===== config.mk =====
export PLATFORM = asap7
export DESIGN_NAME = lookup_req_arbiter
export DESIGN_NICKNAME = d
export VERILOG_FILES = /design/src/rtl/um_lookup_pkg.sv /design/src/rtl/lookup_req_arbiter_rr_arbiter.sv /design/src/rtl/lookup_req_arbiter.sv
export SDC_FILE = /design/constraint.sdc
export NUM_CORES = 1
export LEC_CHECK = 0
export ABC_AREA = 1
export BUFFER_PORTS_ARGS = -buffer_cell BUFx2_ASAP7_75t_R
export CORE_MARGIN = 1.5
export CORE_UTILIZATION = 56
export CORNER = TC
export DETAILED_ROUTE_END_ITERATION = 8
export GPL_TIMING_DRIVEN = 0
export PLACE_DENSITY = 0.83
export SLEW_MARGIN = 15
export SYNTH_ARGS = -nofsm -noshare
export SYNTH_HDL_FRONTEND = slang
export SYNTH_HIERARCHICAL = 1
export SYNTH_MINIMUM_KEEP_SIZE = 0
export SYNTH_SLANG_ARGS = --single-unit

===== constraint.sdc =====
# times in ps, capacitances in fF
create_clock -name clk -period 560 [get_ports clk]
set_clock_uncertainty 15 [all_clocks]
set_input_delay 56 -clock clk [delete_from_list [all_inputs] [get_ports clk]]
set_output_delay 56 -clock clk [all_outputs]
set_load 1 [all_outputs]

===== src/rtl/um_lookup_pkg.sv =====
// Shared types and constants for the UM rule-lookup request arbiter.
package um_lookup_pkg;

    localparam int ID_W       = 6;
    localparam int ACT_W      = 16;
    localparam int LOOKUP_LAT = 2;
    localparam int MAX_REQ    = 8;

    typedef struct packed {
        logic               valid;
        logic [MAX_REQ-1:0] grant;
    } lookup_tag_t;

    // Round-robin successor of idx in a ring of num entries.
    function automatic logic [3:0] rr_next(input logic [3:0] idx, input logic [3:0] num);
        logic [3:0] nxt;
        nxt = idx + 4'd1;
        return (nxt >= num) ? 4'd0 : nxt;
    endfunction

endpackage


===== src/rtl/lookup_req_arbiter_rr_arbiter.sv =====
// Round-robin arbiter: one-hot grant searched upward from the saved pointer.
module rr_arbiter
    import um_lookup_pkg::rr_next;
#(
    parameter int NUM_REQ = 4,
    localparam int IDX_W  = $clog2(NUM_REQ)
) (
    input  logic               clk,
    input  logic               reset,
    input  logic [NUM_REQ-1:0] req_i,
    input  logic               en_i,
    output logic [NUM_REQ-1:0] grant_o,
    output logic [IDX_W-1:0]   grant_idx_o,
    output logic               grant_any_o
);

    logic [IDX_W-1:0]   ptr_q;
    logic [IDX_W-1:0]   ptr_d;
    logic [IDX_W-1:0]   cand_s;
    logic [NUM_REQ-1:0] grant_s;
    logic [IDX_W-1:0]   idx_s;
    logic               found_s;

    // Priority search from ptr_q upward, wrapping modulo NUM_REQ.
    always_comb begin
        grant_s = '0;
        idx_s   = '0;
        found_s = 1'b0;
        cand_s  = '0;
        for (int k = 0; k < NUM_REQ; k++) begin
            cand_s = IDX_W'((int'(ptr_q) + k) % NUM_REQ);
            if (en_i && !found_s && req_i[cand_s]) begin
                found_s         = 1'b1;
                grant_s[cand_s] = 1'b1;
                idx_s           = cand_s;
            end else begin
                found_s = found_s;
            end
        end
        if (found_s) begin
            ptr_d = IDX_W'(rr_next(4'(idx_s), 4'(NUM_REQ)));
        end else begin
            ptr_d = ptr_q;
        end
    end

    // Pointer register.
    always_ff @(posedge clk) begin
        if (!reset) begin
            ptr_q <= '0;
        end else begin
            ptr_q <= ptr_d;
        end
    end

    assign grant_o     = grant_s;
    assign grant_idx_o = idx_s;
    assign grant_any_o = found_s;

endmodule


===== src/rtl/lookup_req_arbiter.sv =====
// Shares one fixed-latency rule-lookup engine between NUM_REQ requesters and
// steers each returned action back to the requester that issued it.
module lookup_req_arbiter
    import um_lookup_pkg::lookup_tag_t;
    import um_lookup_pkg::MAX_REQ;
#(
    parameter int NUM_REQ = 4,
    parameter int ID_W    = um_lookup_pkg::ID_W,
    parameter int ACT_W   = um_lookup_pkg::ACT_W,
    parameter int LAT     = um_lookup_pkg::LOOKUP_LAT
) (
    input  logic                    clk,
    input  logic                    reset,
    input  logic                    arb_en,
    input  logic [NUM_REQ-1:0]      req_valid,
    input  logic [NUM_REQ*ID_W-1:0] req_countid,
    output logic [NUM_REQ-1:0]      req_ready,
    output logic                    countid_valid,
    output logic [ID_W-1:0]         countid,
    input  logic                    action_valid,
    input  logic [ACT_W-1:0]        action,
    output logic [NUM_REQ-1:0]      resp_valid,
    output logic [ACT_W-1:0]        resp_action,
    output logic [31:0]             lookup_cnt,
    output logic                    err_sticky
);

    localparam int IDX_W = $clog2(NUM_REQ);

    logic [NUM_REQ-1:0] grant_s;
    logic [IDX_W-1:0]   grant_idx_s;
    logic               grant_any_s;

    logic               countid_valid_q, countid_valid_d;
    logic [ID_W-1:0]    countid_q, countid_d;
    logic [NUM_REQ-1:0] resp_valid_q, resp_valid_d;
    logic [ACT_W-1:0]   resp_action_q, resp_action_d;
    logic [31:0]        lookup_cnt_q, lookup_cnt_d;
    logic               err_q, err_d;
    lookup_tag_t        issue_tag_q, issue_tag_d;
    lookup_tag_t        tag_q [LAT];
    lookup_tag_t        out_tag_s;

    rr_arbiter #(.NUM_REQ(NUM_REQ)) u_arb (
        .clk         (clk),
        .reset       (reset),
        .req_i       (req_valid),
        .en_i        (arb_en),
        .grant_o     (grant_s),
        .grant_idx_o (grant_idx_s),
        .grant_any_o (grant_any_s)
    );

    // issue_tag_q rides with countid_valid; the LAT stages behind it line up with the engine result.
    assign out_tag_s = tag_q[LAT-1];

    // Next-state for issue, response steering, counter and error flag.
    always_comb begin
        issue_tag_d.valid = grant_any_s;
        issue_tag_d.grant = MAX_REQ'(grant_s);
        countid_valid_d   = grant_any_s;
        if (grant_any_s) begin
            countid_d = req_countid[grant_idx_s*ID_W +: ID_W];
        end else begin
            countid_d = countid_q;
        end
        lookup_cnt_d = lookup_cnt_q + (grant_any_s ? 32'd1 : 32'd0);
        if (action_valid && out_tag_s.valid) begin
            resp_valid_d  = out_tag_s.grant[NUM_REQ-1:0];
            resp_action_d = action;
        end else begin
            resp_valid_d  = '0;
            resp_action_d = resp_action_q;
        end
        err_d = err_q | (action_valid ^ out_tag_s.valid);
    end

    // State registers; reset drops all in-flight tags.
    always_ff @(posedge clk) begin
        if (!reset) begin
            countid_valid_q <= 1'b0;
            countid_q       <= '0;
            resp_valid_q    <= '0;
            resp_action_q   <= '0;
            lookup_cnt_q    <= 32'd0;
            err_q           <= 1'b0;
            issue_tag_q     <= '0;
            for (int k = 0; k < LAT; k++) begin
                tag_q[k] <= '0;
            end
        end else begin
            countid_valid_q <= countid_valid_d;
            countid_q       <= countid_d;
            resp_valid_q    <= resp_valid_d;
            resp_action_q   <= resp_action_d;
            lookup_cnt_q    <= lookup_cnt_d;
            err_q           <= err_d;
            issue_tag_q     <= issue_tag_d;
            tag_q[0]        <= issue_tag_q;
            for (int k = 1; k < LAT; k++) begin
                tag_q[k] <= tag_q[k-1];
            end
        end
    end

    assign req_ready     = grant_s;
    assign countid_valid = countid_valid_q;
    assign countid       = countid_q;
    assign resp_valid    = resp_valid_q;
    assign resp_action   = resp_action_q;
    assign lookup_cnt    = lookup_cnt_q;
    assign err_sticky    = err_q;

endmodule


===== asap7_excerpts/config.mk =====
# Some lines of asap7/config.mk
# The design's config.mk overrides what is set with ?=.
export DONT_USE_CELLS          = *x1p*_ASAP7* *xp*_ASAP7*
export DONT_USE_CELLS          += SDF* ICG*
export IO_PLACER_H             ?= M4
export IO_PLACER_V             ?= M5
export PLACE_DENSITY ?= 0.60
export MIN_ROUTING_LAYER       ?= M2
export MIN_CLK_ROUTING_LAYER   ?= M4
export MAX_ROUTING_LAYER       ?= M7

===== asap7_excerpts/tech.lef =====
# Some lines of asap7/lef/asap7_tech_1x_201209.lef
LAYER M2
  TYPE ROUTING ;
  DIRECTION HORIZONTAL ;
  WIDTH 0.018 ;
  PITCH 0.045 0.036 ;
END M2
LAYER M3
  TYPE ROUTING ;
  DIRECTION VERTICAL ;
  PITCH 0.036 ;
  WIDTH 0.018 ;
END M3
LAYER M4
  TYPE ROUTING ;
  DIRECTION HORIZONTAL ;
  PITCH 0.048 ;
  WIDTH 0.024 ;
END M4
LAYER M5
  TYPE ROUTING ;
  DIRECTION VERTICAL ;
  PITCH 0.048 ;
  WIDTH 0.024 ;
END M5
LAYER M6
  TYPE ROUTING ;
  DIRECTION HORIZONTAL ;
  PITCH 0.064 ;
  WIDTH 0.032 ;
END M6
LAYER M7
  TYPE ROUTING ;
  DIRECTION VERTICAL ;
  PITCH 0.064 ;
  WIDTH 0.032 ;
  TYPE ROUTING ;
  DIRECTION VERTICAL ;
END M7
# Some lines of asap7/lef/asap7sc7p5t_28_R_1x_220121a.lef
SITE asap7sc7p5t
  CLASS CORE ;
  SIZE 0.054 BY 0.270 ;
END asap7sc7p5t

===== asap7_excerpts/setRC.tcl =====
# Some lines of asap7/setRC.tcl
# kohm/um and fF/um, for estimates until the routed wires are extracted.
set_layer_rc -layer M2 -resistance 4.62311E-02 -capacitance 1.84542E-01
set_layer_rc -layer M3 -resistance 3.63251E-02 -capacitance 1.53955E-01
set_layer_rc -layer M4 -resistance 2.03083E-02 -capacitance 1.89434E-01
set_layer_rc -layer M5 -resistance 1.93005E-02 -capacitance 1.71593E-01
set_layer_rc -layer M6 -resistance 1.18619E-02 -capacitance 1.76146E-01
set_layer_rc -layer M7 -resistance 1.25311E-02 -capacitance 1.47030E-01
set_wire_rc -signal -resistance 3.23151E-02 -capacitance 1.73323E-01
set_wire_rc -clock -resistance 5.13971E-02 -capacitance 1.44549E-01

===== asap7_excerpts/cells.lib =====
/* Parts of the Liberty data used for synthesis and timing (excerpt, values as in the source).
   Cells: for some kinds of gate, the type with the most instances after synthesis (run 1). It also
   covers part of the worst setup path after synthesis (run 1). Some of that path's arcs have their
   delay table, with only the index points near the path's slews and loads. Where several tables fit
   an arc's edges, the slowest sets its delay; tables that set no delay on this path are left out.
   Further tables are examples, with their first few index points only. All files have the units and
   conditions of the first. Other cells, attributes and tables are omitted. */
/* asap7/lib/NLDM/asap7sc7p5t_INVBUF_RVT_TT_nldm_220122.lib.gz */
library (asap7sc7p5t_INVBUF_RVT_TT_nldm_211120) {
  delay_model : table_lookup;
  capacitive_load_unit (1,ff);
  leakage_power_unit : "1pW";
  time_unit : "1ps";
  voltage_unit : "1V";
  nom_temperature : 25;
  nom_voltage : 0.7;
  operating_conditions (PVT_0P7V_25C) {
    process : 1;
    temperature : 25;
    voltage : 0.7;
  }
  cell (INVx1_ASAP7_75t_R) {
    area : 0.04374;
    leakage_power () {
      value : 51.1588;
    }
    pin (Y) {
      direction : output;
      function : "!A";
    }
    pin (A) {
      direction : input;
      capacitance : 0.619928;
      rise_capacitance : 0.619928;
      fall_capacitance : 0.619647;
    }
  }
}
/* asap7/lib/NLDM/asap7sc7p5t_OA_RVT_TT_nldm_211120.lib.gz */
library (asap7sc7p5t_OA_RVT_TT_nldm_211120) {
  lu_table_template (delay_template_7x7_x1) {
    variable_1 : input_net_transition;
    variable_2 : total_output_net_capacitance;
  }
  cell (OA21x2_ASAP7_75t_R) {
    area : 0.10206;
    leakage_power () {
      value : 177.822;
    }
    pin (Y) {
      direction : output;
      function : "(A1 * B) + (A2 * B)";
    }
    pin (A1) {
      direction : input;
      capacitance : 0.554684;
      rise_capacitance : 0.547145;
      fall_capacitance : 0.554684;
    }
    pin (A2) {
      direction : input;
      capacitance : 0.584891;
      rise_capacitance : 0.583924;
      fall_capacitance : 0.584891;
    }
    pin (B) {
      direction : input;
      capacitance : 0.572654;
      rise_capacitance : 0.572654;
      fall_capacitance : 0.565111;
    }
  }
  cell (OAI21x1_ASAP7_75t_R) {
    area : 0.11664;
    pin (Y) {
      direction : output;
      function : "(!A1 * !A2) + (!B)";
      timing () {
        related_pin : "A2";
        timing_sense : negative_unate;
        timing_type : combinational;
        cell_rise (delay_template_7x7_x1) {
          index_1 ("5, 10, 20, 40");
          index_2 ("1.44, 2.88, 5.76");
          values ( \
            "13.1683, 18.7966, 29.9517", \
            "14.5349, 20.1832, 31.3675", \
            "17.2087, 22.8561, 34.0502", \
            "21.4119, 27.9083, 39.3948" \
          );
        }
      }
    }
    pin (A1) {
      direction : input;
      capacitance : 1.1124;
      rise_capacitance : 1.1124;
      fall_capacitance : 1.09705;
    }
    pin (A2) {
      direction : input;
      capacitance : 0.952497;
      rise_capacitance : 0.952497;
      fall_capacitance : 0.952422;
    }
    pin (B) {
      direction : input;
      capacitance : 1.25069;
      rise_capacitance : 1.24855;
      fall_capacitance : 1.25069;
    }
  }
}
/* asap7/lib/NLDM/asap7sc7p5t_SEQ_RVT_TT_nldm_220123.lib */
library (asap7sc7p5t_SEQ_RVT_TT_nldm_220123) {
  lu_table_template (delay_template_7x7) {
    variable_1 : input_net_transition;
    variable_2 : total_output_net_capacitance;
  }
  power_lut_template (passive_power_template_7x1) {
    variable_1 : input_transition_time;
  }
  cell (DFFHQNx1_ASAP7_75t_R) {
    area : 0.2916;
    leakage_power () {
      value : 229.737;
    }
    pin (QN) {
      direction : output;
      function : "IQN";
      timing () {
        related_pin : "CLK";
        timing_sense : non_unate;
        timing_type : rising_edge;
        cell_rise (delay_template_7x7) {
          index_1 ("5, 10");
          index_2 ("1.44, 2.88");
          values ( \
            "51.7585, 59.6949", \
            "53.4897, 61.4278" \
          );
        }
      }
    }
    pin (CLK) {
      direction : input;
      capacitance : 0.474736;
      rise_capacitance : 0.474467;
      fall_capacitance : 0.474736;
      internal_power () {
        when : "(!D * !QN)";
        fall_power (passive_power_template_7x1) {
          index_1 ("5, 10, 20");
          values ( \
            "0.573837, 0.570405, 0.564506" \
          );
        }
      }
    }
    pin (D) {
      direction : input;
      capacitance : 0.558822;
      rise_capacitance : 0.558822;
      fall_capacitance : 0.555706;
    }
    ff (IQN,IQNN) {
      clocked_on : "CLK";
      next_state : "!D";
    }
  }
}
/* asap7/lib/NLDM/asap7sc7p5t_SIMPLE_RVT_TT_nldm_211120.lib.gz */
library (asap7sc7p5t_SIMPLE_RVT_TT_nldm_211120) {
  lu_table_template (delay_template_7x7_x1) {
    variable_1 : input_net_transition;
    variable_2 : total_output_net_capacitance;
  }
  cell (NAND2x1_ASAP7_75t_R) {
    area : 0.08748;
    leakage_power () {
      value : 91.2355;
    }
    pin (Y) {
      direction : output;
      function : "(!A) + (!B)";
    }
    pin (A) {
      direction : input;
      capacitance : 0.990183;
      rise_capacitance : 0.990183;
      fall_capacitance : 0.953971;
    }
    pin (B) {
      direction : input;
      capacitance : 0.990331;
      rise_capacitance : 0.988843;
      fall_capacitance : 0.990331;
    }
  }
  cell (NAND2x2_ASAP7_75t_R) {
    area : 0.1458;
    pin (Y) {
      direction : output;
      function : "(!A) + (!B)";
      timing () {
        related_pin : "A";
        timing_sense : negative_unate;
        timing_type : combinational;
        cell_rise (delay_template_7x7_x1) {
          index_1 ("10, 20");
          index_2 ("5.76, 11.52, 23.04");
          values ( \
            "20.89, 32.3737, 55.2773", \
            "24.5359, 36.0475, 58.9927" \
          );
        }
      }
    }
    pin (A) {
      direction : input;
      capacitance : 1.92205;
      rise_capacitance : 1.92205;
      fall_capacitance : 1.84754;
    }
    pin (B) {
      direction : input;
      capacitance : 2.03952;
      rise_capacitance : 2.03814;
      fall_capacitance : 2.03952;
    }
  }
  cell (NOR2x1_ASAP7_75t_R) {
    area : 0.08748;
    leakage_power () {
      value : 82.0628;
    }
    pin (Y) {
      direction : output;
      function : "(!A * !B)";
      timing () {
        related_pin : "B";
        timing_sense : negative_unate;
        timing_type : combinational;
        cell_rise (delay_template_7x7_x1) {
          index_1 ("20, 40");
          index_2 ("2.88, 5.76, 11.52");
          values ( \
            "21.623, 32.8967, 55.2697", \
            "27.8606, 39.4473, 61.8779" \
          );
        }
      }
    }
    pin (A) {
      direction : input;
      capacitance : 1.00136;
      rise_capacitance : 0.963743;
      fall_capacitance : 1.00136;
    }
    pin (B) {
      direction : input;
      capacitance : 1.01718;
      rise_capacitance : 1.01718;
      fall_capacitance : 1.01471;
    }
  }
  cell (XNOR2x2_ASAP7_75t_R) {
    area : 0.16038;
    pin (Y) {
      direction : output;
      function : "(A * B) + (!A * !B)";
      timing () {
        related_pin : "A";
        timing_sense : negative_unate;
        timing_type : combinational;
        when : "!B";
        cell_fall (delay_template_7x7_x1) {
          index_1 ("10, 20, 40, 80");
          index_2 ("1.44, 2.88, 5.76");
          values ( \
            "35.4331, 39.0641, 44.9863", \
            "38.5392, 42.1549, 48.0828", \
            "43.2003, 46.8208, 52.7563", \
            "49.7252, 53.332, 59.2533" \
          );
        }
      }
    }
    pin (A) {
      direction : input;
      capacitance : 0.972655;
      rise_capacitance : 0.968393;
      fall_capacitance : 0.972655;
    }
    pin (B) {
      direction : input;
      capacitance : 0.940348;
      rise_capacitance : 0.940348;
      fall_capacitance : 0.83577;
    }
  }
}

* Cells and area after synthesis (run 1), for the excerpt's cell types *
cells by type
  cell              number  area of all instances (um2)
  NOR2x1            84      7.348
  INVx1             84      3.674
  DFFHQNx1          76      22.162
  OA21x2            67      6.838
  NAND2x1           57      4.986
  OAI21x1           26      3.033
  NAND2x2           14      2.041
  XNOR2x2           2       0.321
  other types (23)  137     16.242
  total             547     66.645

* Slew, load and delay along the worst setup path after synthesis (run 1) *
No wires, ideal clock.

start of the path
  path type = flip-flop to flip-flop
  launch clock arrival = 0.0 ps

arc by arc
  cell      timing arc  edge in and out  input transition (ps)  load (fF)  cell delay (ps)
  DFFHQNx1  CLK -> QN   rise -> rise     0.0                    2.04       53.3
  BUFx6f    A -> Y      rise -> rise     30.0                   12.40      29.5
  XNOR2x2   A -> Y      rise -> fall     22.8                   3.73       44.6
  NAND2x1   A -> Y      fall -> rise     19.6                   0.99       16.7
  NAND2x1   B -> Y      rise -> fall     17.7                   0.95       10.6
  OAI21x1   A2 -> Y     fall -> rise     12.1                   3.13       21.7
  OAI21x1   B -> Y      rise -> fall     34.5                   2.33       21.5
  NOR2x1    B -> Y      fall -> rise     25.1                   3.20       24.5
  INVx1     A -> Y      rise -> fall     34.3                   2.34       20.5
  BUFx12f   A -> Y      fall -> fall     23.3                   17.59      27.1
  NAND2x2   A -> Y      fall -> rise     16.3                   5.94       23.5
  NOR3x2    B -> Y      rise -> fall     33.6                   6.48       29.1
  NAND2x2   B -> Y      fall -> rise     44.3                   2.56       22.5
  NOR2x1    B -> Y      rise -> fall     24.3                   1.48       16.0
  AND2x2    B -> Y      fall -> fall     17.2                   1.93       24.4
  NOR2x2    A -> Y      fall -> rise     11.8                   0.56       9.5

end of the path
  arrival = 395.0 ps
  required time = 524.6 ps
  slack = 129.6 ps

==> results by group, run 1 <==
Clocking
  – CTS buffer count: 9
  – Postcts setup bufs: 0
  – CTS Hold Bufs: 16
  – Maximum clock insertion buffer count: 2
  – CTS tree: built
  – Root Driver: BUFx4
  – CTS resizes: 0
  – Htree depth: 3
  – Clock Latency Late Sink: 63 ps
  – CTS clock-pin slew for the worst setup and hold paths: 23 ps
  – Sink Count: 76

GRT
  – GRT busiest layer: M2
  – M3 usage: 16.14%
  – Grt total ovfl: 0
  – GRT M2 Usage: 16.95%
  – Number of global-route vias before repair: 4,683
  – M4 Use GR: 4.045%
  – First-pass GRT wire length: 2.099 mm
  – Total Routing Usage GR: 8.219%
  – Largest net degree at the start of global routing: 13

STA
  – Slew of the pin with the lowest slew margin: 75.39 ps
  – Final TNS setup: 0 ps
  – Unrepaired setup endpoints after global routing: no
  – Final hold vios: 0
  – Slew Limit Headroom: 76.44%
  – Worst Hold Slack: 6.152 ps
  – Final count of pins violating max slew: 0
  – Time the worst path needs with I/O delays and setup: 471.4 ps
  – Final Cycle Share: 84.18%
  – Fmax: 2.121 GHz
  – Final setup fails: 0

Synthesis
  – Simple-gate share of the synthesized area: 33.69%
  – Area share of fa/ha/maj cells after synthesis: 0%
  – XOR/XNOR Fraction of Synth Area: 1.685%
  – Synthesized flop and latch total: 76
  – Main combinational cell family by area after synthesis: simple AND/OR/NAND/NOR gates
  – Synth warn: 33
  – Syn Std Cell Area: 66.65 sq um
  – Register area share after synthesis: 33.25%
  – Post-synthesis net count: 595
  – Synth cell types: 31
  – Compound-Gate Fraction of Synth Area: 21.77%
  – Cells after synthesis: 547
  – Post-Syn Area per Cell: 0.1218 sq um

Worst setup path
  – Worst-path fanout max: 10
  – Worst Path Buf+Inv: 5
  – Arrival time worst endpoint: 400 ps
  – CP dominant cell by count: OAI21x1
  – CP Class: reg -> out
  – Slowest stage delay, CP: 62 ps
  – Crit path launch type: flop
  – CP max stage cell: DFFHQNx1
  – R2r startpoint: u_arb/ptr_q[1]$_SDFFE_PN0P_
  – CP endpoint kind: output pin
  – Critical path's top delay family: compound AO/OA/AOI/OAI gates
  – CP startpoint: u_arb/ptr_q[0]$_SDFFE_PN0P_
  – Worst EP required: 489 ps
  – Sequence of cells on the critical path: BUFx12f -> BUFx12f -> NAND2x2 -> AOI21x1 -> OAI21x1 -> NOR2x1 -> INVx1 -> OAI21x1 -> AOI21x1 -> OAI21x1 -> NAND2x2 -> INVx2 -> BUFx2

Final layout
  – Layout Area Growth over Synthesis: 19.95%
  – Final std cells w/o fill: 766
  – Leading cell type in the layout, fill and taps excluded: BUFx2
  – Most frequent cells in the layout: BUFx2 (140), INVx1 (84), NOR2x1 (84)
  – Core Util, Final: 69.95%
  – # diodes: 0
  – Share of cells above drive strength 1: 42.59%
  – Final net count: 732

Power
  – Worst vdd ir: 3.037 mV
  – P_leak: 0.07021 uW
  – Cell Pwr Density: 7632 nW/um^2

Floorplanning
  – Die area: 193.5 sq um
  – Core area: 114.3 sq um
  – Top-level I/O count: 112
  – Vert. Die Dim: 13.91 um
  – Standard-cell rows: 39
  – Die W: 13.91 um
  – Initial Utilization: 58.31%

Routing
  – Drt first-iter violations: 63
  – Drt total wl: 1.285 mm
  – TritonRoute pass-1 iters: 2
  – Drt via density: 6.117
  – ANT nets after route: 0
  – # DRC: 0
  – Wire per inst: 1.678 um
  – Via count: 4,686

Min path
  – Hold crit path type: in -> reg
  – Hold Crit Start: reset

Place
  – Number of I/O port buffers: 110
  – Routability congestion estimate: 0.5575
  – Hpwl dp: 1.068 mm
  – Placed cells: 735

Job
  – Max-cap viol count: 0

Run status
  – Outcome: finished, final reports clean
-- cell type report --
class / count / area (sq um)
inverters: 93 / 4.520
clock buffers: 13 / 1.662
flip-flops and latches: 76 / 22.16
well taps: 78 / 2.274
fillers: 618 / 34.35
repair buffers: 126 / 9.185
plain buffers: 17 / 1.881
clock inverters: 2 / 0.1750
multi-input cells: 361 / 38.08
-- registers in the layout, indices dropped and copies added (netlist names) --
signal	flops
countid	6
countid_valid	1
err_sticky	1
issue_tag_q	4
lookup_cnt	32
resp_action	16
resp_valid	4
tag_q	10
u_arb/ptr_q	2
-- where the power goes --
part	internal (uW)	total, uW	switching [uW]
logic	133	293	160
registers	193	205	11.4
clock network	56.6	112	55.5
total	383	610	227
-- synthesized netlist by cell type --
cell       n  area, sq um
INVx5      1       0.1021
NOR3x1     4       0.6415
INVx8      1       0.1458
AND3x1    12        1.050
OR3x1      1      0.08748
AOI21x1   28        3.266
INVx1     84        3.674
OA21x2    67        6.838
BUFx2     13       0.9477
NAND2x1   57        4.986
OAI21x1   26        3.033
INVx2      4       0.2333
AND2x2    21        1.837
AOI211x1   2       0.3499
INVx4      2       0.1750
AO21x1     9       0.7873
INVx11     1       0.1895
XNOR2x2    2       0.3208
NOR3x2     1       0.2916
NOR2x2    13        1.895
XOR2x2     5       0.8019
DFFHQNx1  76        22.16
AND4x1     1       0.1021
NAND2x2   14        2.041
AND4x2     1       0.1166
NOR2x1    84        7.348
BUFx6f     1       0.1458
BUFx12f    3       0.7873
NAND3x2    1       0.2916
AO31x2     1       0.2333
NAND3x1   11        1.764
-- final timing paths --
check	end	slack, ps	cells past startpoint
worst min register to register	tag_q[0][1]$_SDFF_PN0_	31	1
worst min-delay path	u_arb/ptr_q[0]$_SDFFE_PN0P_	6	3
worst max register to register	lookup_cnt[28]$_SDFF_PN0_	98	15
worst max-delay path	req_ready[2]	89	13
-- logic make-up (layout without fill, tap and decap cells) --
| family | Yosys count | after routing |
|---|---|---|
| buffers and inverters | 110 | 251 |
| AND/OR/NAND/NOR | 221 | 221 |
| XOR/XNOR | 7 | 7 |
| AO/OA/AOI/OAI | 133 | 133 |
| flip-flops | 76 | 76 |
-- metal layers --
layer / routed length [um] / vias up
M5: 53 / 0
M3: 598 / 239
M2: 481 / 2415
M1: - / 1975
M6: 0 / 0
M7: 0 / -
M4: 151 / 57
-- per-stage QoR --
step | setup WS, ps | power [uW] | instance area (sq um)
detailed placement | 101.1 | 505.0 | 76.94
CTS | 88.39 | 614.0 | 79.94
floorplan | 129.6 | 460.5 | 66.65
global placement | 101.4 | 500.5 | 76.94
finish | 88.60 | 610.2 | 79.94
global route | 70.11 | 632.7 | 79.94
-- worst register-to-register path, stage by stage (launching register included) --
cell and delay [ps]:
DFFHQNx1 61, BUFx6f 29, XNOR2x2 50, NAND2x1 18, NAND2x1 11, OAI21x1 23, OAI21x1 24, NOR2x1 27
INVx1 22, BUFx12f 27, NAND2x2 28, NOR3x2 32, NAND2x2 27, NOR2x1 19, AND2x2 26, NOR2x2 10
Power figures use the tool's default switching activity.
==> run 2, diff against run 1 <==
Clock period 560 ps to 480 ps, I/O delays scaled along.
==> run 2 against run 1 <==
  * Combinational power rose by 18%
  * First-iteration DRC count up 13%
  * Power rose by 17%
  * Clock-buffer cell count unchanged
  * Global-route usage hardly changed
  * Highest routed layer unchanged
==> results by group, run 2 (synthesis gave the netlist of run 1 again) <==
Power
  – P_leak: 0.07040 uW (+0.27%)
  – Combinational share of power: 48.3% (+0.3 points)
  – Pint: 449.7 uW (+17%)
  – Cell Pwr Density: 8929 nW/um^2 (+17%)
  – Sw Ratio: 37.11% (-0.042 points)
  – Reg power frac: 33.4% (-0.2 points)
  – Worst vdd ir: 3.572 mV (+18%)
  – P_sw: 265.4 uW (+17%)
  – Clock group share of total power: 18.3% (about the same)

Clocking
  – CTS resizes: 0 (unchanged)
  – Clock Latency Late Sink: 63 ps (about the same)
  – Root Driver: BUFx4
  – Sink Count: 76 (unchanged)
  – Maximum clock insertion buffer count: 2 (unchanged)
  – CTS tree: built
  – CTS buffer count: 9 (unchanged)
  – Htree depth: 3 (unchanged)
  – CTS clock-pin slew for the worst setup and hold paths: 24 ps (about the same)

GRT
  – M3 usage: 16.14% (unchanged)
  – Grt total ovfl: 0 (unchanged)
  – GRT busiest layer: M2
  – GRT M2 Usage: 16.96% (+0.018 points)
  – First-pass GRT wire length: 2.101 mm (about the same)
  – Total Routing Usage GR: 8.222% (about the same)
  – M4 Use GR: 4.045% (unchanged)
  – Number of global-route vias before repair: 4,688 (+0.11%)
  – Largest net degree at the start of global routing: 13 (unchanged)

Floorplanning
  – Core area: 114.3 sq um (unchanged)
  – Die area: 193.5 sq um (unchanged)
  – Top-level I/O count: 112 (unchanged)
  – Initial Utilization: 58.31% (unchanged)
  – Standard-cell rows: 39 (unchanged)
  – Vert. Die Dim: 13.91 um (unchanged)
  – Die W: 13.91 um (unchanged)

Worst setup path
  – R2R Setup Slk: 17 ps (-80 ps)
  – Reg2reg path depth: 15 (unchanged)
  – CP endpoint kind: flop
  – Critical path's top delay family: simple AND/OR/NAND/NOR gates
  – Slowest stage delay, CP: 61 ps (about the same)
  – CP Class: reg -> reg
  – Worst EP required: 516 ps (+27 ps)
  – Crit path launch type: flop
  – Sequence of cells on the critical path: BUFx6f -> XNOR2x2 -> NAND2x1 -> NAND2x1 -> OAI21x1 -> OAI21x1 -> NOR2x1 -> INVx1 -> BUFx12f -> NAND2x2 -> NOR3x2 -> NAND2x2 -> NOR2x1 -> AND2x2 -> NOR2x2
  – CP startpoint: u_arb/ptr_q[1]$_SDFFE_PN0P_
  – Arrival time worst endpoint: 499 ps (+99 ps)
  – RR Endpoint: lookup_cnt[28]$_SDFF_PN0_
  – Crit path capture: lookup_cnt[28]$_SDFF_PN0_
  – Crit path depth: 15 (+2)
  – Worst-path fanout max: 10 (unchanged)
  – Worst Path Buf+Inv: 3 (-2)
  – R2r startpoint: u_arb/ptr_q[1]$_SDFFE_PN0P_
  – CP max stage cell: DFFHQNx1

STA
  – Worst Hold Slack: 6.968 ps (+0.8165 ps)
  – Final hold vios: 0 (unchanged)
  – Final count of pins violating max slew: 0 (unchanged)
  – Slew Limit Headroom: 76.44% (unchanged)
  – Time the worst path needs with I/O delays and setup: 462.8 ps
  – Final setup fails: 0 (unchanged)
  – Fmax: 2.161 GHz
  – Final TNS setup: 0 ps (unchanged)
  – Unrepaired setup endpoints after global routing: no
  – Final Cycle Share: 96.41%
  – Slew of the pin with the lowest slew margin: 75.39 ps (+0.0001984 ps)

Final layout
  – Design area: 80.10 sq um (+0.20%)
  – Layout Area Growth over Synthesis: 20.19%
  – Core Util, Final: 70.09% (+0.14 points)
  – # diodes: 0 (unchanged)
  – Fillers: 616 (-0.32%)
  – Leading cell type in the layout, fill and taps excluded: BUFx2
  – Largest register FFs: 32 (unchanged)
  – Final net count: 734 (+0.27%)
  – Most frequent cells in the layout: BUFx2 (141), INVx1 (84), NOR2x1 (84)
  – Final std cells w/o fill: 768 (+0.26%)
  – Share of cells above drive strength 1: 42.75% (+0.17 points)

Place
  – Hpwl dp: 1.068 mm (unchanged)
  – Routability congestion estimate: 0.5575 (unchanged)
  – Placed cell area: 76.94 sq um (unchanged)
  – Placed cells: 735 (unchanged)
  – Number of I/O port buffers: 110 (unchanged)

Routing
  – Drt via density: 6.128 (+0.17%)
  – Drt first-iter violations: 71 (+13%)
  – ANT nets after route: 0 (unchanged)
  – # DRC: 0 (unchanged)
  – Via count: 4,706 (+0.43%)
  – Wire per inst: 1.673 um (-0.26%)
  – Drt total wl: 1.285 mm (unchanged)
  – TritonRoute pass-1 iters: 2 (unchanged)

Job
  – Max-cap viol count: 0 (unchanged)

Run status
  – Outcome: finished, final reports clean

Min path
  – Hold crit path type: in -> reg
## run 2: per-layer routing
layer	wire (um)	vias up
M7	0	-
M6	0	0
M5	53	0
M4	151	58
M3	599	231
M2	482	2438
M1	-	1979
## run 2: worst min-delay path by stage
stage | startpoint | to | slack, ps | depth (start not counted)
floorplan | issue_tag_q[0]$_SDFF_PN0_ | tag_q[0][0]$_SDFF_PN0_ | 34 | 1
global placement | issue_tag_q[1]$_SDFF_PN0_ | tag_q[0][1]$_SDFF_PN0_ | 34 | 1
detailed placement | tag_q[0][3]$_SDFF_PN0_ | tag_q[0][12]$_SDFF_PN0_ | 34 | 1
CTS | action[6] | resp_action[6]$_SDFFE_PN0P_ | 5 | 3
global route | action[2] | resp_action[2]$_SDFFE_PN0P_ | 3 | 3
finish | action[14] | resp_action[14]$_SDFFE_PN0P_ | 7 | 3
## run 2: layout make-up
cell class                 count  area [sq um]  area share, %
buffer                        17         1.881          2.348
clock buffer                  13         1.662          2.075
clock inverter                 2        0.1750         0.2184
inverter                      93         4.520          5.643
multi-input combinational    361         38.08          47.54
sequential                    76         22.16          27.67
tap                           78         2.274          2.839
timing repair buffer         128         9.346          11.67
## run 2: power groups by stage
stage	sequential, uW	combinational (uW)	clock [uW]
2_1_floorplan	247	291	0
3_3_place_gp	247	337	0
3_5_place_dp	248	341	0
4_1_cts	239	345	133
5_1_grt	240	364	138
6_report	239	345	131
## run 2: what timing repair did
action                                  in CTS  in global routing
endpoints found under the setup margin       0                  1
hold buffers                                17                  0
hold endpoints to repair                    17                  0
setup buffers                                0                  1
## run 2: per-stage QoR
| step | setup slack (ps) | total power [uW] |
|---|---|---|
| detailed placement | 21.08 | 589.1 |
| finish | 17.24 | 715.3 |
| global placement | 21.43 | 583.9 |
| global route | 6.232 | 741.3 |
| CTS | 16.39 | 716.4 |
| floorplan | 49.62 | 537.2 |
## run 2: worst register-to-register path, stage by stage (launching register included)
cell and delay, ps:
DFFHQNx1 61, BUFx6f 29, XNOR2x2 50, NAND2x1 18, NAND2x1 11, OAI21x1 23
OAI21x1 24, NOR2x1 27, INVx1 22, BUFx12f 27, NAND2x2 28, NOR3x2 32
NAND2x2 27, NOR2x1 19, AND2x2 26, NOR2x2 10
==> run 3, diff against run 2 <==
Settings changed: CORE_UTILIZATION 56 to 55, PLACE_DENSITY 0.83 to 0.82.
==> run 3 against run 2 <==
  * First-iteration DRC count decreased by 11%
  * Worst hold slack improved by 0.47 ps
  * Combinational power about the same
  * Sequential cell count unchanged
  * Clock power increased by 23%
  * Power increased by 3.9%
  * Critical path type unchanged
  * Critical path depth unchanged
  * Global-route usage about the same
==> results by group, run 3 (synthesis gave the netlist of run 1 again) <==
STA
  – Final hold vios: 0 (unchanged)
  – Final TNS setup: 0 ps (unchanged)
  – Fmax: 2.170 GHz (+0.42%)
  – Slew of the pin with the lowest slew margin: 78.35 ps (+2.961 ps)
  – Slew Limit Headroom: 75.51% (-0.93 points)
  – Unrepaired setup endpoints after global routing: no
  – Final setup fails: 0 (unchanged)
  – Final count of pins violating max slew: 0 (unchanged)
  – Final Cycle Share: 96.00% (-0.40 points)
  – Time the worst path needs with I/O delays and setup: 460.8 ps (-1.937 ps)

Worst setup path
  – R2R Setup Slk: 19 ps (+2 ps)
  – CP max stage cell: DFFHQNx1
  – Crit path launch type: flop
  – Reg2reg path depth: 15 (unchanged)
  – CP startpoint: u_arb/ptr_q[1]$_SDFFE_PN0P_
  – CP Class: reg -> reg
  – R2r startpoint: u_arb/ptr_q[1]$_SDFFE_PN0P_
  – Worst Path Buf+Inv: 3 (unchanged)
  – Critical path's top delay family: simple AND/OR/NAND/NOR gates
  – Worst-path fanout max: 10 (unchanged)
  – RR Endpoint: lookup_cnt[28]$_SDFF_PN0_
  – Sequence of cells on the critical path: BUFx6f -> XNOR2x2 -> NAND2x1 -> NAND2x1 -> OAI21x1 -> OAI21x1 -> NOR2x1 -> INVx1 -> BUFx12f -> NAND2x2 -> NOR3x2 -> NAND2x2 -> NOR2x1 -> AND2x2 -> NOR2x2
  – Crit path depth: 15 (unchanged)
  – CP endpoint kind: flop
  – Arrival time worst endpoint: 497 ps (-2 ps)
  – Worst EP required: 516 ps (about the same)
  – Slowest stage delay, CP: 63 ps (+2 ps)
  – Crit path capture: lookup_cnt[28]$_SDFF_PN0_

Clocking
  – Maximum clock insertion buffer count: 2 (unchanged)
  – Root Driver: BUFx4
  – CTS resizes: 0 (unchanged)
  – Sink Count: 76 (unchanged)
  – CTS buffer count: 9 (unchanged)
  – CTS tree: built
  – Clock Latency Late Sink: 63 ps (about the same)
  – CTS clock-pin slew for the worst setup and hold paths: 24 ps (about the same)
  – Htree depth: 3 (unchanged)

GRT
  – First-pass GRT wire length: 2.113 mm (+0.57%)
  – Number of global-route vias before repair: 4,587 (-2.2%)
  – Grt total ovfl: 0 (unchanged)
  – Largest net degree at the start of global routing: 14 (+1)
  – Total Routing Usage GR: 8.175% (-0.048 points)

Routing
  – Drt total wl: 1.296 mm (+0.86%)
  – Wire per inst: 1.681 um (+0.46%)
  – Drt via density: 6.091 (-0.60%)
  – TritonRoute pass-1 iters: 3 (+1)
  – # DRC: 0 (unchanged)
  – Drt first-iter violations: 63 (-11%)
  – Via count: 4,696 (-0.21%)
  – ANT nets after route: 0 (unchanged)

Power
  – Combinational share of power: 46.1% (-2.2 points)
  – Clock group share of total power: 21.7% (+3.4 points)
  – Worst vdd ir: 3.717 mV (+4.1%)
  – P_sw: 266.7 uW (+0.49%)
  – P_leak: 0.07153 uW (+1.6%)
  – Pint: 476.3 uW (+5.9%)
  – Cell Pwr Density: 9196 nW/um^2 (+3.0%)
  – Reg power frac: 32.2% (-1.2 points)
  – Sw Ratio: 35.90% (-1.2 points)

Final layout
  – Area occupied by multi-input gates: 38.08 sq um (unchanged)
  – Most frequent cells in the layout: BUFx2 (140), INVx1 (84), NOR2x1 (84)
  – Leading cell type in the layout, fill and taps excluded: BUFx2
  – Share of cells above drive strength 1: 42.84% (+0.083 points)
  – Final std cells w/o fill: 771 (+0.39%)
  – Largest register FFs: 32 (unchanged)
  – Fillers: 625 (+1.5%)
  – Final net count: 734 (unchanged)
  – Layout Area Growth over Synthesis: 21.24%
  – # diodes: 0 (unchanged)
  – FF+latch area: 22.16 sq um (unchanged)

Job
  – Max-cap viol count: 0 (unchanged)

Floorplanning
  – Initial Utilization: 56.29% (-2.0 points)
  – Core area: 118.4 sq um (+3.6%)
  – Die area: 196.2 sq um (+1.4%)
  – Die W: 14.01 um (+0.70%)
  – Standard-cell rows: 40 (+2.6%)
  – Vert. Die Dim: 14.01 um (+0.70%)
  – Top-level I/O count: 112 (unchanged)

Place
  – Hpwl dp: 1.071 mm (+0.24%)
  – Number of I/O port buffers: 110 (unchanged)
  – Placed cells: 737 (+0.27%)
  – Routability congestion estimate: 0.5434 (-2.5%)

Min path
  – Hold Crit Start: action[6]
  – Hold crit path type: in -> reg

Run status
  – Outcome: finished, final reports clean
==> run 3: changes by cell type in the layout (fill, tap and decap cells not counted), sizes merged <==
cell and change:
BUF +1
==> run 3: layout make-up <==
| type | instances | share of cell area [%] |
|---|---|---|
| multi-input combinational | 361 | 47.13 |
| inverter | 93 | 5.594 |
| timing repair buffer | 128 | 11.64 |
| buffer | 17 | 2.328 |
| clock buffer | 14 | 2.761 |
| sequential | 76 | 27.43 |
| clock inverter | 2 | 0.2346 |
| tap | 80 | 2.887 |
==> run 3: worst min path at each step <==
stage / cells after the start / endpoint / slack (ps)
CTS: 3 / resp_action[6]$_SDFFE_PN0P_ / 6
finish: 3 / resp_action[6]$_SDFFE_PN0P_ / 7
floorplan: 1 / tag_q[0][0]$_SDFF_PN0_ / 34
detailed placement: 1 / tag_q[0][9]$_SDFF_PN0_ / 34
global route: 3 / resp_action[7]$_SDFFE_PN0P_ / 3
global placement: 1 / tag_q[0][1]$_SDFF_PN0_ / 34
==> run 3: power groups by stage <==
stage / registers, uW / logic [uW] / clock network [uW]
after global placement: 247 / 336 / 0
after CTS: 239 / 343 / 163
after detailed placement: 248 / 340 / 0
final: 239 / 343 / 161
after floorplan: 247 / 291 / 0
after global routing: 240 / 361 / 169
==> run 3: worst register-to-register path: cells and delay by family (launching register included) <==
family          cells  stage delay (ps)
compound gates      2               46
xor+xnor            1               48
buf+inv             3               80
flops               1               63
simple gates        9              197
==> run 3: repair_timing <==
action	4_1_cts	5_1_grt
endpoints found under the setup margin	0	2
setup buffers	0	1
hold buffers	17	0
endpoints found under the hold margin	17	0
==> run 3: per-layer routing <==
| metal | track usage, % | share of wire [%] | routed length, um |
|---|---|---|---|
| M2 | 17.21 | 38 | 490 |
| M3 | 16.40 | 48 | 619 |
| M4 | 3.806 | 10 | 136 |
| M5 | 2.522 | 3.8 | 49 |
| M6 | 0 | 0 | 0 |
| M7 | 0 | 0 | 0 |
==> run 3: through the flow <==
step	setup WS, ps	power (uW)	hold slack [ps]	utilization [%]	cell area, sq um
global route	0.4178	769.5	2.847	68.25	80.80
detailed placement	20.64	587.5	34.30	65.04	77.00
global placement	22.89	583.7	34.01	65.04	77.00
floorplan	49.62	537.2	33.86	-	66.65
finish	19.18	743.1	7.439	68.25	80.80
CTS	16.03	745.6	5.626	68.13	80.66
